===== src/rtl/ws2812_pkg.sv =====
// Shared WS2812 definitions: receiver state encoding, default protocol timing
// and the nanosecond-to-clock-cycle conversion used by both rx and driver.
`timescale 1ns/1ps
package ws2812_pkg;

    localparam int WS_SYSTEM_CLOCK = 50_000_000;
    localparam int WS_T_BIT_NS     = 625;
    localparam int WS_T_MIN_HIGH_NS = 100;
    localparam int WS_T_MAX_HIGH_NS = 2000;
    localparam int WS_T_RESET_NS   = 50_000;
    localparam int WS_WORD_BITS    = 24;

    typedef enum logic [1:0] {
        ST_SYNC = 2'd0,
        ST_IDLE = 2'd1,
        ST_HIGH = 2'd2,
        ST_LOW  = 2'd3
    } state_e;

    // Integer MHz first so the intermediate product stays within 32 bits.
    function automatic int ns_to_cycles(input int t_ns, input int clk_hz);
        return (t_ns * (clk_hz / 1_000_000)) / 1000;
    endfunction

endpackage


===== src/rtl/ws2812_rx_sync_2ff.sv =====
// Two-flop synchroniser for a single asynchronous input bit.
`timescale 1ns/1ps
module sync_2ff (
    input  logic CLK,
    input  logic RST_N,
    input  logic d,
    output logic q
);

    logic meta_q;
    logic sync_q;

    // Metastability filter chain.
    always_ff @(posedge CLK or negedge RST_N) begin
        if (!RST_N) begin
            meta_q <= 1'b0;
            sync_q <= 1'b0;
        end else begin
            meta_q <= d;
            sync_q <= meta_q;
        end
    end

    assign q = sync_q;

endmodule


===== src/rtl/ws2812_rx.sv =====
// WS2812 receiver: measures high/low pulse widths on DIN and assembles
// MSB-first 24-bit GRB words, tagging each with its LED index in the frame.
`timescale 1ns/1ps
module ws2812_rx
    import ws2812_pkg::*;
#(
    parameter int NUM_LEDS      = 8,
    parameter int SYSTEM_CLOCK  = WS_SYSTEM_CLOCK,
    parameter int T_BIT_NS      = WS_T_BIT_NS,
    parameter int T_MIN_HIGH_NS = WS_T_MIN_HIGH_NS,
    parameter int T_MAX_HIGH_NS = WS_T_MAX_HIGH_NS,
    parameter int T_RESET_NS    = WS_T_RESET_NS
) (
    input  logic                          CLK,
    input  logic                          RST_N,
    input  logic                          DIN,
    output logic [23:0]                   DATA,
    output logic [$clog2(NUM_LEDS)-1:0]   ADDR,
    output logic                          VALID,
    output logic                          FRAME_DONE,
    output logic [$clog2(NUM_LEDS):0]     LED_COUNT,
    output logic                          ERR
);

    localparam int BIT_CYC   = ns_to_cycles(T_BIT_NS, SYSTEM_CLOCK);
    localparam int MIN_CYC   = ns_to_cycles(T_MIN_HIGH_NS, SYSTEM_CLOCK);
    localparam int MAX_CYC   = ns_to_cycles(T_MAX_HIGH_NS, SYSTEM_CLOCK);
    localparam int RESET_CYC = ns_to_cycles(T_RESET_NS, SYSTEM_CLOCK);
    localparam int CNT_W     = $clog2(RESET_CYC + 1);
    localparam int AW        = $clog2(NUM_LEDS);
    localparam int CW        = AW + 1;

    localparam logic [CNT_W-1:0] BIT_C  = CNT_W'(BIT_CYC);
    localparam logic [CNT_W-1:0] MIN_C  = CNT_W'(MIN_CYC);
    localparam logic [CNT_W-1:0] MAX_C  = CNT_W'(MAX_CYC);
    localparam logic [CNT_W-1:0] HSAT_C = CNT_W'(MAX_CYC + 1);
    localparam logic [CNT_W-1:0] RST_C  = CNT_W'(RESET_CYC);
    localparam logic [CNT_W-1:0] ONE_C  = CNT_W'(1);
    localparam logic [CW-1:0]    NUM_C  = CW'(NUM_LEDS);

    logic             din_s;
    logic             din_prev_q;
    logic             rise_s;
    logic             fall_s;
    state_e           state_q;
    logic [CNT_W-1:0] high_cnt_q;
    logic [CNT_W-1:0] low_cnt_q;
    logic [CNT_W-1:0] high_cnt_d;
    logic [CNT_W-1:0] low_cnt_d;
    logic             bit_d;
    logic [23:0]      shift_q;
    logic [4:0]       bit_idx_q;
    logic [CW-1:0]    led_idx_q;
    logic             word_done_q;
    logic [23:0]      data_q;
    logic [AW-1:0]    addr_q;
    logic             valid_q;
    logic             frame_done_q;
    logic [CW-1:0]    led_count_q;
    logic             err_q;

    sync_2ff u_sync (
        .CLK   (CLK),
        .RST_N (RST_N),
        .d     (DIN),
        .q     (din_s)
    );

    // History flop for edge detection on the synchronised line.
    always_ff @(posedge CLK or negedge RST_N) begin
        if (!RST_N) begin
            din_prev_q <= 1'b0;
        end else begin
            din_prev_q <= din_s;
        end
    end

    assign rise_s = din_s & ~din_prev_q;
    assign fall_s = ~din_s & din_prev_q;

    // Saturating counter increments and the bit decision.
    always_comb begin
        high_cnt_d = (high_cnt_q == HSAT_C) ? high_cnt_q : high_cnt_q + ONE_C;
        low_cnt_d  = (low_cnt_q == RST_C) ? low_cnt_q : low_cnt_q + ONE_C;
        bit_d      = (high_cnt_q > BIT_C);
    end

    // Receiver FSM with registered word/frame outputs.
    always_ff @(posedge CLK or negedge RST_N) begin
        if (!RST_N) begin
            state_q      <= ST_SYNC;
            high_cnt_q   <= '0;
            low_cnt_q    <= '0;
            shift_q      <= 24'h000000;
            bit_idx_q    <= 5'd0;
            led_idx_q    <= '0;
            word_done_q  <= 1'b0;
            data_q       <= 24'h000000;
            addr_q       <= '0;
            valid_q      <= 1'b0;
            frame_done_q <= 1'b0;
            led_count_q  <= '0;
            err_q        <= 1'b0;
        end else begin
            valid_q      <= 1'b0;
            frame_done_q <= 1'b0;
            word_done_q  <= 1'b0;

            // A word completed last cycle: emit it or flag overflow.
            if (word_done_q) begin
                if (led_idx_q < NUM_C) begin
                    valid_q   <= 1'b1;
                    data_q    <= shift_q;
                    addr_q    <= led_idx_q[AW-1:0];
                    led_idx_q <= led_idx_q + CW'(1);
                end else begin
                    err_q <= 1'b1;
                end
            end

            case (state_q)
                ST_SYNC: begin
                    if (din_s) begin
                        low_cnt_q <= '0;
                    end else if (low_cnt_q == RST_C) begin
                        state_q <= ST_IDLE;
                    end else begin
                        low_cnt_q <= low_cnt_d;
                    end
                end
                ST_IDLE: begin
                    if (rise_s) begin
                        state_q    <= ST_HIGH;
                        high_cnt_q <= '0;
                        bit_idx_q  <= 5'd0;
                        led_idx_q  <= '0;
                        err_q      <= 1'b0;
                    end
                end
                ST_HIGH: begin
                    if (fall_s) begin
                        low_cnt_q <= '0;
                        if (high_cnt_q < MIN_C) begin
                            err_q   <= 1'b1;
                            state_q <= ST_SYNC;
                        end else begin
                            shift_q <= {shift_q[22:0], bit_d};
                            state_q <= ST_LOW;
                            if (bit_idx_q == 5'd23) begin
                                bit_idx_q   <= 5'd0;
                                word_done_q <= 1'b1;
                            end else begin
                                bit_idx_q <= bit_idx_q + 5'd1;
                            end
                        end
                    end else if (high_cnt_q > MAX_C) begin
                        err_q     <= 1'b1;
                        low_cnt_q <= '0;
                        state_q   <= ST_SYNC;
                    end else begin
                        high_cnt_q <= high_cnt_d;
                    end
                end
                ST_LOW: begin
                    if (rise_s) begin
                        high_cnt_q <= '0;
                        state_q    <= ST_HIGH;
                    end else if (low_cnt_q == RST_C) begin
                        state_q      <= ST_IDLE;
                        frame_done_q <= 1'b1;
                        led_count_q  <= led_idx_q;
                        led_idx_q    <= '0;
                        bit_idx_q    <= 5'd0;
                        if (bit_idx_q != 5'd0) begin
                            err_q <= 1'b1;
                        end
                    end else begin
                        low_cnt_q <= low_cnt_d;
                    end
                end
                default: begin
                    state_q <= ST_SYNC;
                end
            endcase
        end
    end

    assign DATA       = data_q;
    assign ADDR       = addr_q;
    assign VALID      = valid_q;
    assign FRAME_DONE = frame_done_q;
    assign LED_COUNT  = led_count_q;
    assign ERR        = err_q;

endmodule


===== config.mk =====
export PLATFORM = asap7
export DESIGN_NAME = ws2812_rx
export DESIGN_NICKNAME = d
export VERILOG_FILES = /design/src/rtl/ws2812_pkg.sv /design/src/rtl/ws2812_rx_sync_2ff.sv /design/src/rtl/ws2812_rx.sv
export SDC_FILE = /design/constraint.sdc
export NUM_CORES = 1
export LEC_CHECK = 0
export BUFFER_PORTS_ARGS = -buffer_cell BUFx3_ASAP7_75t_R
export CELL_PAD_IN_SITES_DETAIL_PLACEMENT = 1
export CELL_PAD_IN_SITES_GLOBAL_PLACEMENT = 2
export CORE_UTILIZATION = 42
export CORNER = BC
export CTS_CLUSTER_DIAMETER = 5
export DETAILED_ROUTE_END_ITERATION = 8
export HOLD_SLACK_MARGIN = 10.0
export PLACE_DENSITY = 0.8
export SLEW_MARGIN = 0
export SYNTH_ARGS = -nofsm -noshare
export SYNTH_HDL_FRONTEND = slang
export SYNTH_SLANG_ARGS = --single-unit

===== constraint.sdc =====
# times in ps, capacitances in fF
create_clock -name CLK -period 215 [get_ports CLK]
set_input_delay 43 -clock CLK [delete_from_list [all_inputs] [get_ports CLK]]
set_output_delay 43 -clock CLK [all_outputs]
set_load 0.5 [all_outputs]

Word-level counts from Yosys, hierarchy flattened
Index checks and enable logic that the tools add are counted.

storage, ports and cells
  bits in registers = 97
  latch bits = 0
  RAM bits = 0
  ROM bits = 0
  input port bits = 3
  output and inout port bits = 34
  word-level logic and storage cells = 111
  memories = 0

cells by class
  $add $sub $neg = 4
  multiply operators = 0
  divide/modulo/power cells = 0
  magnitude comparators = 4
  eq/ne operators = 17
  shift-type cells = 0
  multiplexer cells = 51
  bitwise logic cells = 6
  reductions and logical operators = 13

operator list
  operator                                                                          count
  12-bit 2-to-1 mux                                                                 9
  12-bit one-hot mux with 3 select lines                                            1
  5-bit 2-to-1 mux                                                                  6
  12-bit by 1-bit adder with 12-bit output, second input constant                   2
  12-bit one-hot mux with 2 select lines                                            1
  4-bit 2-to-1 mux                                                                  5
  1-bit 2-to-1 mux                                                                  18
  2-bit != test, second input constant                                              9
  5-bit one-hot mux with 3 select lines                                             1
  2-bit 2-to-1 mux                                                                  7
  12-bit equality test, second input constant                                       1
  12-bit by 7-bit equality test with 1-bit output, second input constant            1
  12-bit by 5-bit greater-than comparator with 1-bit output, second input constant  1
  12-bit by 7-bit greater-than comparator with 1-bit output, second input constant  1
  12-bit by 3-bit less-than comparator with 1-bit output, second input constant     1
  3-bit AND reduction                                                               4
  2-bit one-hot mux with 4 select lines                                             1
  4-bit one-hot mux with 2 select lines                                             1
  6-bit AND reduction                                                               1
  3-bit nonzero test                                                                2
  5-bit by 1-bit adder with 5-bit output, second input constant                     1
  5-bit equality test, second input constant                                        1
  5-bit AND reduction                                                               1
  5-bit nonzero test                                                                1
  13 further kinds                                                                  18

Logic depth before layout (Yosys ltp)
Gate-level depths: netlist (run 1).

  depth in word-level cells = 7
  gate-level depth with buffers = 7
  depth with buffers taken out = 5

Cells and area by module
Synthesis (run 1) repeated with hierarchy kept, for this count alone.

unflattened totals
  cells, all modules = 451
  area, all modules = 68.278 µm²

by module, submodules not included
  module     times used  cells each  area an instance (µm²)  sequential area each (µm²)
  ws2812_rx  1           446         67.330                  36.013
  sync_2ff   1           5           0.948                   0.758

Worst setup path after synthesis (run 1)
Ideal clock, no wire load.

  kind = register to register
  from = register state_q[1]
  to = register shift_q[10]
  data arrival time = 187.0 ps
  required time = 199.9 ps
  slack = 12.9 ps
  cell stages (with the launch flop) = 8
  cell sequence = DFFASRHQNx1 INVx1 NAND2x1 BUFx2 OR3x1 BUFx3 BUFx3 AOI21x1

on the way
  cells in the longest elaborated chain, start to end = 2

RTL lines
  element                        line              RTL
  start: declaration             ws2812_rx.sv:45   state_e state_q;
  start signal: assignment       ws2812_rx.sv:91   state_q <= ST_SYNC;
  start signal: assignment       ws2812_rx.sv:126  state_q <= ST_IDLE;
  start signal: assignment       ws2812_rx.sv:133  state_q <= ST_HIGH;
  2-bit equality test            ws2812_rx.sv:121  case (state_q)
  3-bit AND reduction (no line)  n/a
  end signal: assignment         ws2812_rx.sv:147  shift_q <= {shift_q[22:0], bit_d};
  end: declaration               ws2812_rx.sv:51   logic [23:0] shift_q;

Every way passes these cells.
A chain may end at the register's enable or synchronous reset.

Worst setup path after layout (run 1)
  from = register high_cnt_q[11]
  to = register shift_q[7]

on the way
  cells in the longest elaborated chain, start to end = 3

RTL lines
  element                                                 line              RTL
  start: declaration                                      ws2812_rx.sv:46   logic [CNT_W-1:0] high_cnt_q;
  start signal: assignment                                ws2812_rx.sv:161  high_cnt_q <= high_cnt_d;
  12-bit by 3-bit less-than comparator with 1-bit output  ws2812_rx.sv:143  if (high_cnt_q < MIN_C) begin
  1-bit NOT (no line)                                     n/a
  3-bit AND reduction (no line)                           n/a

Every way passes these cells.

==> impl_metrics.csv, run 1 <==
group,metric,value,unit
floorplanning,fp.dieH,14.93,µm
detailed_routing,first_pass_iters,4,
sta,worstMarginPinSlew,104.3,ps
yosys,netlist_instances,457,
yosys,synthDistinctLibCells,43,
cells_and_area,drive_gt1_frac,0.3041,
floorplanning,ios,37,
cts,clkTransAtPathRegs,23,ps
global_route,grt_usage,0.07318,
detailed_routing,drt-m2-wl,527,µm
global_route,grt_max_degree,43,
detailed_routing,drt-total-wl,1307,µm
cts,clk_root_buffer_cell,"BUFx4",
detailed_routing,drt_iter0_markers,147,
worst_setup_path,worst_setup_path_start_kind,"register",
cts,clk_latency,51,ps
cts,cts_resized,0,
worst_setup_path,crit_top_cell,"AND5x2",
yosys,syn_area_per_cell,0.1537,µm²
worst_setup_path,worst_setup_path_end_kind,"register",
cells_and_area,syn_to_final_growth,18.72,%
floorplanning,num_rows,47,
sta,finalSetupViolCount,0,
sta,slew_violations,0,
global_route,grt_pass1_wl,2136,µm
yosys,synthFlopType,"DFFASRHQNx1",
cells_and_area,antenna_cells,0,
placed_design,dpl.hpwl,960.5,µm
cts,max-clock-path-buffers,2,
sta,fin_crit_sh,0.9716,
detailed_routing,postRouteAntennaNets,0,
yosys,ys_warn_count,1,
detailed_routing,vias,4572,
global_route,grt_pass1_vias,4371,
power_and_ir_drop,leakage,43.71,nW
worst_setup_path,required,251,ps
cells_and_area,nets,613,
worst_setup_path,slowest_delay,50,ps
placed_design,portBuffers,36,
sta,skew,3.777,ps
yosys,yosysSeqAreaShare,0.5235,
power_and_ir_drop,p_total,0.8314,mW
cts,postCtsSetupRepairBufs,0,
sta,period_minus_slack,208.9,ps
cts,cts_buffers,9,
worst_setup_path,critical_path.slowest_cell,"DFFASRHQNx1",
worst_setup_path,critPathKind,"register to register",
worst_setup_path,crit_path_cell_trace,"AND5x2, AND5x2, OR3x1, BUFx3, AOI21x1",
yosys,syn_area,70.25,µm²
detailed_routing,dr_wl_m3,690,µm
placed_design,place_congestion,0.5340,
cts,cts_tree,"built",
sta,relSlewSlack,0.6742,
detailed_routing,viasPerCell,6.449,
detailed_routing,wl_m4,58,µm
floorplanning,die_area,223.0,µm²
min_path,hold_class,"input port to async pin",
cts,cts.sinks,97,
detailed_routing,wl_per_cell,1.843,µm
yosys,synthArstFlopShare,1.000,
floorplanning,die_w,14.93,µm
floorplanning,core,163.8,µm²
cts,h-tree-depth,3,
power_and_ir_drop,power_density,9969,nW/µm²
sta,rsz0062_at_grt,"false",
yosys,ys_ff_latch,97,
outcome,status,"complete, no violations",
global_route,grt_overflow_total,0,
sta,hold_viol,0,
sta,fmaxAchievable,4.787,GHz
power_and_ir_drop,ir_drop,5.083,mV
job,cap_violations,0,
worst_setup_path,arrival,245,ps
worst_setup_path,cp_max_fo,14,
sta,setup_tns,0,ps
floorplanning,start_util,0.4289,
detailed_routing,drcViolationCount,0,
## stage by stage
step	hold slack, ps	std cells	cell area, µm²	utilization	setup WS (ps)
after floorplan	26.10	553	74.45	-	12.88
after global placement	31.52	689	81.23	0.4959	15.32
after detailed placement	32.31	689	81.23	0.4959	12.64
after CTS	10.50	708	83.32	0.5088	8.518
after global routing	16.58	709	83.40	0.5092	3.454
final	15.95	709	83.40	0.5092	6.116
## synth_stat cells, types with 2 or more instances
cell	count	area share
AO32x1	5	0.0083
BUFx3	7	0.0087
INVx1	55	0.034
AND4x1	7	0.010
OR2x2	6	0.0075
BUFx2	15	0.016
OR3x2	2	0.0029
OAI21x1	12	0.020
AO221x1	3	0.0062
AND3x1	12	0.015
AND5x1	3	0.0050
DFFASRHQNx1	97	0.52
OR5x1	2	0.0033
NAND2x1	53	0.066
OR4x1	9	0.013
OA21x2	38	0.055
AOI211x1	2	0.0050
AND2x2	32	0.040
AND5x2	2	0.0083
OA211x2	8	0.013
AO21x1	7	0.0087
NOR2x1	12	0.015
NOR3x1	2	0.0046
AOI21x1	29	0.048
OR3x1	18	0.022
AOI22x1	2	0.0042
## path summary, 6_finish.rpt
kind	start	end	slack, ps	cells after the start
min in group CLK	DIN	u_sync.meta_q	24	4
min reg2reg	u_sync.meta_q	u_sync.q	30	1
min	RST_N	high_cnt_q[4]	16	2
max in group asynchronous	RST_N	shift_q[22]	135	3
max reg2reg	high_cnt_q[11]	shift_q[7]	6	5
max	high_cnt_q[11]	shift_q[7]	6	5
## registers in the layout, indices dropped and copies added, names as in the netlist, 2 cells and up
| name | cells |
|---|---|
| ADDR | 3 |
| DATA | 24 |
| LED_COUNT | 4 |
| bit_idx_q | 5 |
| high_cnt_q | 12 |
| led_idx_q | 4 |
| low_cnt_q | 12 |
| shift_q | 24 |
| state_q | 2 |
## what timing repair did
item,4_1_cts,5_1_grt
hold buffers,3,1
setup endpoints to repair,0,0
endpoints found under the hold margin,37,1
## metal layers
metal	track usage	part of all wire	up-vias
M7	0	0	-
M2	0.1621	0.40	2635
M4	0.01580	0.044	34
M6	0	0	0
M3	0.1553	0.53	162
M1	-	-	1741
M5	0.02264	0.024	0
## cells in the final DEF, fill, tap and decap left out, types with 3 or more instances in the layout
| master | instances |
|---|---|
| DFFASRHQNx1 | 97 |
| TIEHIx1 | 97 |
| BUFx3 | 62 |
| INVx1 | 55 |
| NAND2x1 | 53 |
| OA21x2 | 38 |
| AND2x2 | 32 |
| AOI21x1 | 29 |
| OR3x1 | 18 |
| AND3x1 | 12 |
| NOR2x1 | 12 |
| OAI21x1 | 12 |
| OR4x1 | 9 |
| BUFx4 | 9 |
| OA211x2 | 8 |
| AND4x1 | 7 |
| AO21x1 | 7 |
| OR2x2 | 6 |
| AO32x1 | 5 |
| INVx4 | 4 |
| BUFx2 | 4 |
| BUFx6f | 4 |
| AND5x1 | 3 |
| AO221x1 | 3 |
## power breakdown
part	internal, mW	switching, mW	total [mW]
Clock	0.143	0.255	0.398
Combinational	0.0160	0.0426	0.0585
Sequential	0.373	0.00233	0.375
## final cells by class
class,instances,area (µm²)
fill,1080,80.38
sequential,97,36.77
clock buffer,10,1.094
clock inverter,6,0.7873
timing repair buffer,70,6.299
multi-input combinational,278,28.91
tap,94,2.741
inverter,57,2.552
tie,97,4.243
## critical path, delay by kind of cell (launching register included)
family / cells / cell delay [ps]
compound gates: 1 / 14
buf+inv: 1 / 31
flops: 1 / 50
simple gates: 3 / 93
## cells by family after synthesis
kind of cell,synth area share
buffers and inverters,0.06434
DFF,0.5235
adders and majority gates,0.001868
other,0.0006227
xor gates and xnor gates,0.002283
AOI/OAI and AO/OA,0.1849
and+or+nand+nor,0.2225
Note: power is estimated with default switching activity, not from simulation.
==> run 2, diff against run 1 <==
--- a/config.mk
+++ b/config.mk
@@ -8,11 +8,13 @@
 export BUFFER_PORTS_ARGS = -buffer_cell BUFx3_ASAP7_75t_R
 export CELL_PAD_IN_SITES_DETAIL_PLACEMENT = 1
 export CELL_PAD_IN_SITES_GLOBAL_PLACEMENT = 2
+export CORE_ASPECT_RATIO = 0.9
 export CORE_UTILIZATION = 42
 export CORNER = BC
 export CTS_CLUSTER_DIAMETER = 5
 export DETAILED_ROUTE_END_ITERATION = 8
 export HOLD_SLACK_MARGIN = 10.0
+export MAX_ROUTING_LAYER = M5
 export PLACE_DENSITY = 0.8
 export SLEW_MARGIN = 0
 export SYNTH_ARGS = -nofsm -noshare
==> constraint.sdc (replaced) <==
# times in ps, capacitances in fF
create_clock -name CLK -period 215 [get_ports CLK]
set_input_delay 21.5 -clock CLK [delete_from_list [all_inputs] [get_ports CLK]]
set_output_delay 21.5 -clock CLK [all_outputs]
set_load 0.5 [all_outputs]
==> run 2 against run 1 <==
Compared with the run above: clock-buffer cell count rose by 2; worst hold slack improved by 0.72 ps; first-iteration DRC count fell by 18%; critical path depth did not move; clock power rose by 2%; sequential power barely moved; global-route usage rose by 2.1 points; critical endpoint is now low_cnt_q[8]; largest cell class unchanged.
==> impl_metrics.csv, run 2 (synthesized netlist as in run 1, its figures left out) <==
group,metric,value,unit
power_and_ir_drop,comb_power_share,0.071,
worst_setup_path,required,251,ps
placed_design,portBuffers,36,
worst_setup_path,critPathKind,"register to register",
floorplanning,num_rows,45,
sta,hold_viol,0,
floorplanning,core,164.7,µm²
worst_setup_path,crit_path_end,"low_cnt_q[8]",
worst_setup_path,startpoint,"low_cnt_q[0]",
detailed_routing,drcViolationCount,0,
detailed_routing,first_pass_iters,2,
worst_setup_path,ff2ff_path_depth,5,
sta,rsz0062_at_grt,"false",
floorplanning,start_util,0.4266,
sta,worstMarginPinSlew,140.0,ps
worst_setup_path,r2r-end,"low_cnt_q[8]",
global_route,grt_max_degree,42,
floorplanning,die_area,223.1,µm²
sta,period_minus_slack,210.2,ps
cts,cts_tree,"built",
global_route,grt_usage,0.09467,
power_and_ir_drop,power_density,9960,nW/µm²
min_path,hold_class,"input port to register",
floorplanning,fp.dieH,14.27,µm
cts,cts_resized,0,
cells_and_area,syn_to_final_growth,19.78,%
global_route,grt_pass1_vias,4406,
detailed_routing,vias,4672,
worst_setup_path,worst_setup_path_start_kind,"register",
sta,setup_tns,0,ps
detailed_routing,postRouteAntennaNets,0,
power_and_ir_drop,clkPwrFrac,0.482,
power_and_ir_drop,leakage,45.04,nW
floorplanning,ios,37,
cts,h-tree-depth,3,
cells_and_area,drive_gt1_frac,0.3130,
detailed_routing,viasPerCell,6.553,
power_and_ir_drop,netSwitchingPower,0.2899,mW
outcome,status,"complete, no violations",
cts,max-clock-path-buffers,2,
cells_and_area,antenna_cells,0,
worst_setup_path,reg2reg_from,"low_cnt_q[0]",
worst_setup_path,rrSetupSlack,5,ps
power_and_ir_drop,pwr-share-seq,0.447,
power_and_ir_drop,ir_drop,3.373,mV
sta,fmaxAchievable,4.758,GHz
cells_and_area,nets,621,
detailed_routing,wl_per_cell,1.840,µm
sta,slew_violations,0,
sta,skew,4.217,ps
cts,clk_latency,50,ps
detailed_routing,drt_iter0_markers,120,
cts,clkTransAtPathRegs,21,ps
sta,relSlewSlack,0.5624,
sta,fin_crit_sh,0.9776,
placed_design,dpl.hpwl,942.8,µm
floorplanning,die_w,15.63,µm
power_and_ir_drop,p_total,0.8381,mW
worst_setup_path,cp_max_fo,6,
worst_setup_path,arrival,247,ps
cells_and_area,finish.utilization,0.5109,
cts,cts_buffers,9,
worst_setup_path,worst_setup_path_end_kind,"register",
job,cap_violations,0,
sta,finalSetupViolCount,0,
cells_and_area,layout_common_cells,"DFFASRHQNx1 (97), TIEHIx1 (97), BUFx3 (63)",
cts,clk_root_buffer_cell,"BUFx4",
power_and_ir_drop,switching_share,0.3459,
placed_design,dpl.cell_count,686,
cts,cts.sinks,97,
placed_design,place_congestion,0.5827,
global_route,grt_overflow_total,0,
cells_and_area,stdcell_count,713,
sta,whs,16.67,ps
power_and_ir_drop,intPower,0.5481,mW
global_route,grt_pass1_wl,2126,µm
detailed_routing,drt-total-wl,1312,µm
-- run 2: cell count changes in the layout (fill, tap and decap cells not counted) --
cell | previous run | this run
BUFx2 | 4 | 10
INVx4 | 4 | 3
CKINVDCx5p33 | 1 | 0
CKINVDCx6p67 | 0 | 1
BUFx6f | 4 | 7
INVx5 | 2 | 1
BUFx12 | 0 | 1
BUFx8 | 1 | 0
BUFx3 | 62 | 63
-- run 2: metal layers --
metal  vias up  track usage  wire, µm
M2        2714       0.1827       570
M5           0      0.02300        31
M4          27      0.01533        82
M7           -            -         0
M3         174       0.1371       627
M6           0            -         0
M1        1757            -         -
-- run 2: worst min path at each step --
stage / start / to / slack (ps) / cells after the start
CTS: DIN / u_sync.meta_q / 14 / 5
global route: DIN / u_sync.meta_q / 14 / 5
finish: DIN / u_sync.meta_q / 17 / 5
global placement: DIN / u_sync.meta_q / 22 / 1
floorplan: RST_N / ADDR[0] / 5 / 0
detailed placement: DIN / u_sync.meta_q / 22 / 1
-- run 2: power groups by stage --
stage	clock network, mW	logic [mW]	registers, mW
4_1_cts	0.412	0.0586	0.375
3_3_place_gp	0	0.0551	0.388
5_1_grt	0.427	0.0634	0.375
6_report	0.404	0.0593	0.375
3_5_place_dp	0	0.0552	0.388
2_1_floorplan	0	0.0340	0.388
-- run 2: critical path, stage by stage (launching register included) --
cell         delay [ps]
DFFASRHQNx1          53
OR5x2                49
OR4x1                36
OR4x1                28
OA21x2               18
OAI22x1              11
-- run 2: area by class of cell --
class,instances,area (µm²)
sequential,97,36.77
clock buffer,12,1.298
clock inverter,4,0.6269
timing repair buffer,78,7.115
tie,97,4.243
fill,1107,80.54
inverter,57,2.552
multi-input combinational,278,28.91
tap,90,2.624
-- run 2: repair_timing --
action,CTS,global route
hold endpoints to repair,42,0
setup buffers,2,1
endpoints found under the setup margin,3,2
hold buffers,8,0
-- run 2: stage by stage --
step                      worst slack [ps]  area, µm²
after floorplan                      12.88      74.45
after global placement               5.562      81.25
after detailed placement            0.9910      81.25
after CTS                            7.499      84.00
after global routing                 1.887      84.14
final                                4.815      84.14
==> run 3, diff against run 2 <==
--- a/config.mk
+++ b/config.mk
@@ -13,6 +13,7 @@
 export CORNER = BC
 export CTS_CLUSTER_DIAMETER = 5
 export DETAILED_ROUTE_END_ITERATION = 8
+export GPL_TIMING_DRIVEN = 0
 export HOLD_SLACK_MARGIN = 10.0
 export MAX_ROUTING_LAYER = M5
 export PLACE_DENSITY = 0.8
==> run 3 against run 2 <==
Compared with the run above: non-clock buffer count up 7; critical path depth up 1; sequential cell count unchanged; sequential share of layout area down 0.068 points; total power down 2.9%; largest power group unchanged; highest routed layer unchanged.
==> impl_metrics.csv, run 3 (synthesized netlist as in run 1, its figures left out) <==
group,metric,value,unit
cts,clkTransAtPathRegs,20,ps
cells_and_area,nFillCells,1134,
detailed_routing,viasPerCell,6.477,
detailed_routing,top_layer,"M5",
placed_design,dpl.hpwl,943.8,µm
outcome,status,"complete, no violations",
cts,clk_latency,49,ps
power_and_ir_drop,leakage,45.14,nW
sta,rsz0062_at_grt,"false",
placed_design,place_congestion,0.5913,
job,cap_violations,0,
sta,fin_crit_sh,0.9754,
worst_setup_path,reg2reg_from,"low_cnt_q[0]",
cts,h-tree-depth,3,
floorplanning,die_area,223.1,µm²
detailed_routing,postRouteAntennaNets,0,
detailed_routing,wl_m4,79,µm
worst_setup_path,cp_max_fo,8,
detailed_routing,drt_iter0_markers,147,
detailed_routing,vias,4657,
cts,cts_buffers,9,
cts,max-clock-path-buffers,2,
sta,period_minus_slack,209.7,ps
cells_and_area,layout_common_cells,"DFFASRHQNx1 (97), TIEHIx1 (97), BUFx3 (58)",
sta,slew_violations,0,
floorplanning,die_w,15.63,µm
cells_and_area,nets,628,
detailed_routing,drcViolationCount,0,
sta,worstMarginPinSlew,126.8,ps
cts,cts_tree,"built",
worst_setup_path,critPathKind,"register to register",
worst_setup_path,startpoint,"low_cnt_q[0]",
sta,relSlewSlack,0.6038,
floorplanning,core,164.7,µm²
cells_and_area,drive_gt1_frac,0.3227,
detailed_routing,wl_per_cell,1.869,µm
detailed_routing,drt-m2-wl,594,µm
floorplanning,start_util,0.4266,
power_and_ir_drop,p_total,0.8135,mW
global_route,grt_pass1_vias,4410,
cells_and_area,antenna_cells,0,
floorplanning,ios,37,
detailed_routing,dr_wl_m3,644,µm
sta,skew,3.060,ps
sta,whs,16.14,ps
worst_setup_path,ff2ff_path_depth,6,
cts,cts.sinks,97,
floorplanning,fp.dieH,14.27,µm
detailed_routing,first_pass_iters,3,
global_route,grt_pass1_wl,2203,µm
worst_setup_path,arrival,245,ps
detailed_routing,drt-total-wl,1344,µm
min_path,hold_class,"input port to async pin",
placed_design,portBuffers,36,
global_route,grt_overflow_total,0,
power_and_ir_drop,ir_drop,3.882,mV
floorplanning,num_rows,45,
global_route,grt_usage,0.09852,
worst_setup_path,worst_setup_path_end_kind,"register",
global_route,grt_max_degree,60,
cts,clk_root_buffer_cell,"BUFx4",
cells_and_area,syn_to_final_growth,19.97,%
sta,finalSetupViolCount,0,
sta,fmaxAchievable,4.768,GHz
power_and_ir_drop,power_density,9654,nW/µm²
worst_setup_path,required,250,ps
worst_setup_path,worst_setup_path_start_kind,"register",
sta,hold_viol,0,
==> run 3: cell count changes in the layout (fill, tap and decap cells not counted), moves of 2 or more <==
cell    previous run  this run
BUFx3             63        58
BUFx2             10        23
BUFx6f             7         2
BUFx8              0         2
BUFx4f             0         3
==> run 3: layer usage <==
| metal | GRT usage | vias to the layer above |
|---|---|---|
| M3 | 0.1420 | 172 |
| M7 | - | - |
| M6 | - | 0 |
| M4 | 0.02133 | 27 |
| M2 | 0.1907 | 2687 |
| M1 | - | 1771 |
| M5 | 0.01847 | 0 |
==> run 3: through the flow <==
stage	std cells	setup TNS [ps]	area (µm²)	util	setup WS [ps]
6_report	719	0	84.27	0.5117	5.287
5_1_grt	719	0	84.27	0.5117	0.09701
4_1_cts	708	-1.953	83.19	0.5052	-0.6029
3_5_place_dp	680	-230.3	80.54	0.4891	-10.96
3_3_place_gp	679	-221.2	80.22	0.4871	-10.95
2_1_floorplan	553	0	74.45	-	12.88
==> run 3: final timing paths <==
kind,end,slack (ps)
setup / recovery,low_cnt_q[8],5
min in group CLK,u_sync.meta_q,17
hold / removal,low_cnt_q[10],16
hold reg to reg,u_sync.q,29
max in group asynchronous,DATA[19],143
setup reg to reg,low_cnt_q[8],5
==> run 3: what timing repair did <==
item                                   4_1_cts  5_1_grt
resized for setup                            2        5
endpoints found under the hold margin       39        0
setup endpoints to repair                   30       34
setup buffers                                6       11
pin swaps                                    0        2
hold buffers                                 8        0
==> run 3: where the power goes <==
part           internal, mW  switching [mW]  total, mW
sequential            0.373         0.00215      0.375
clock                 0.159           0.218      0.377
combinational        0.0180          0.0428     0.0609
==> run 3: cell type report <==
class                   count  area, µm²  share of cell area
flip-flops and latches     97      36.77              0.4363
multi-input cells         278      28.93              0.3433
repair buffers             62      5.540             0.06574
tie cells                  97      4.243             0.05035
well taps                  90      2.624             0.03114
inverters                  57      2.566             0.03045
plain buffers              23      2.027             0.02405
clock buffers              13      1.414             0.01678
clock inverters             2     0.1604            0.001903
==> run 3: critical path: stages (launching register included) <==
cell	delay [ps]
DFFASRHQNx1	44
BUFx6f	18
OR5x2	40
OR4x1	35
OR4x1	28
OA21x2	18
OAI22x1	10
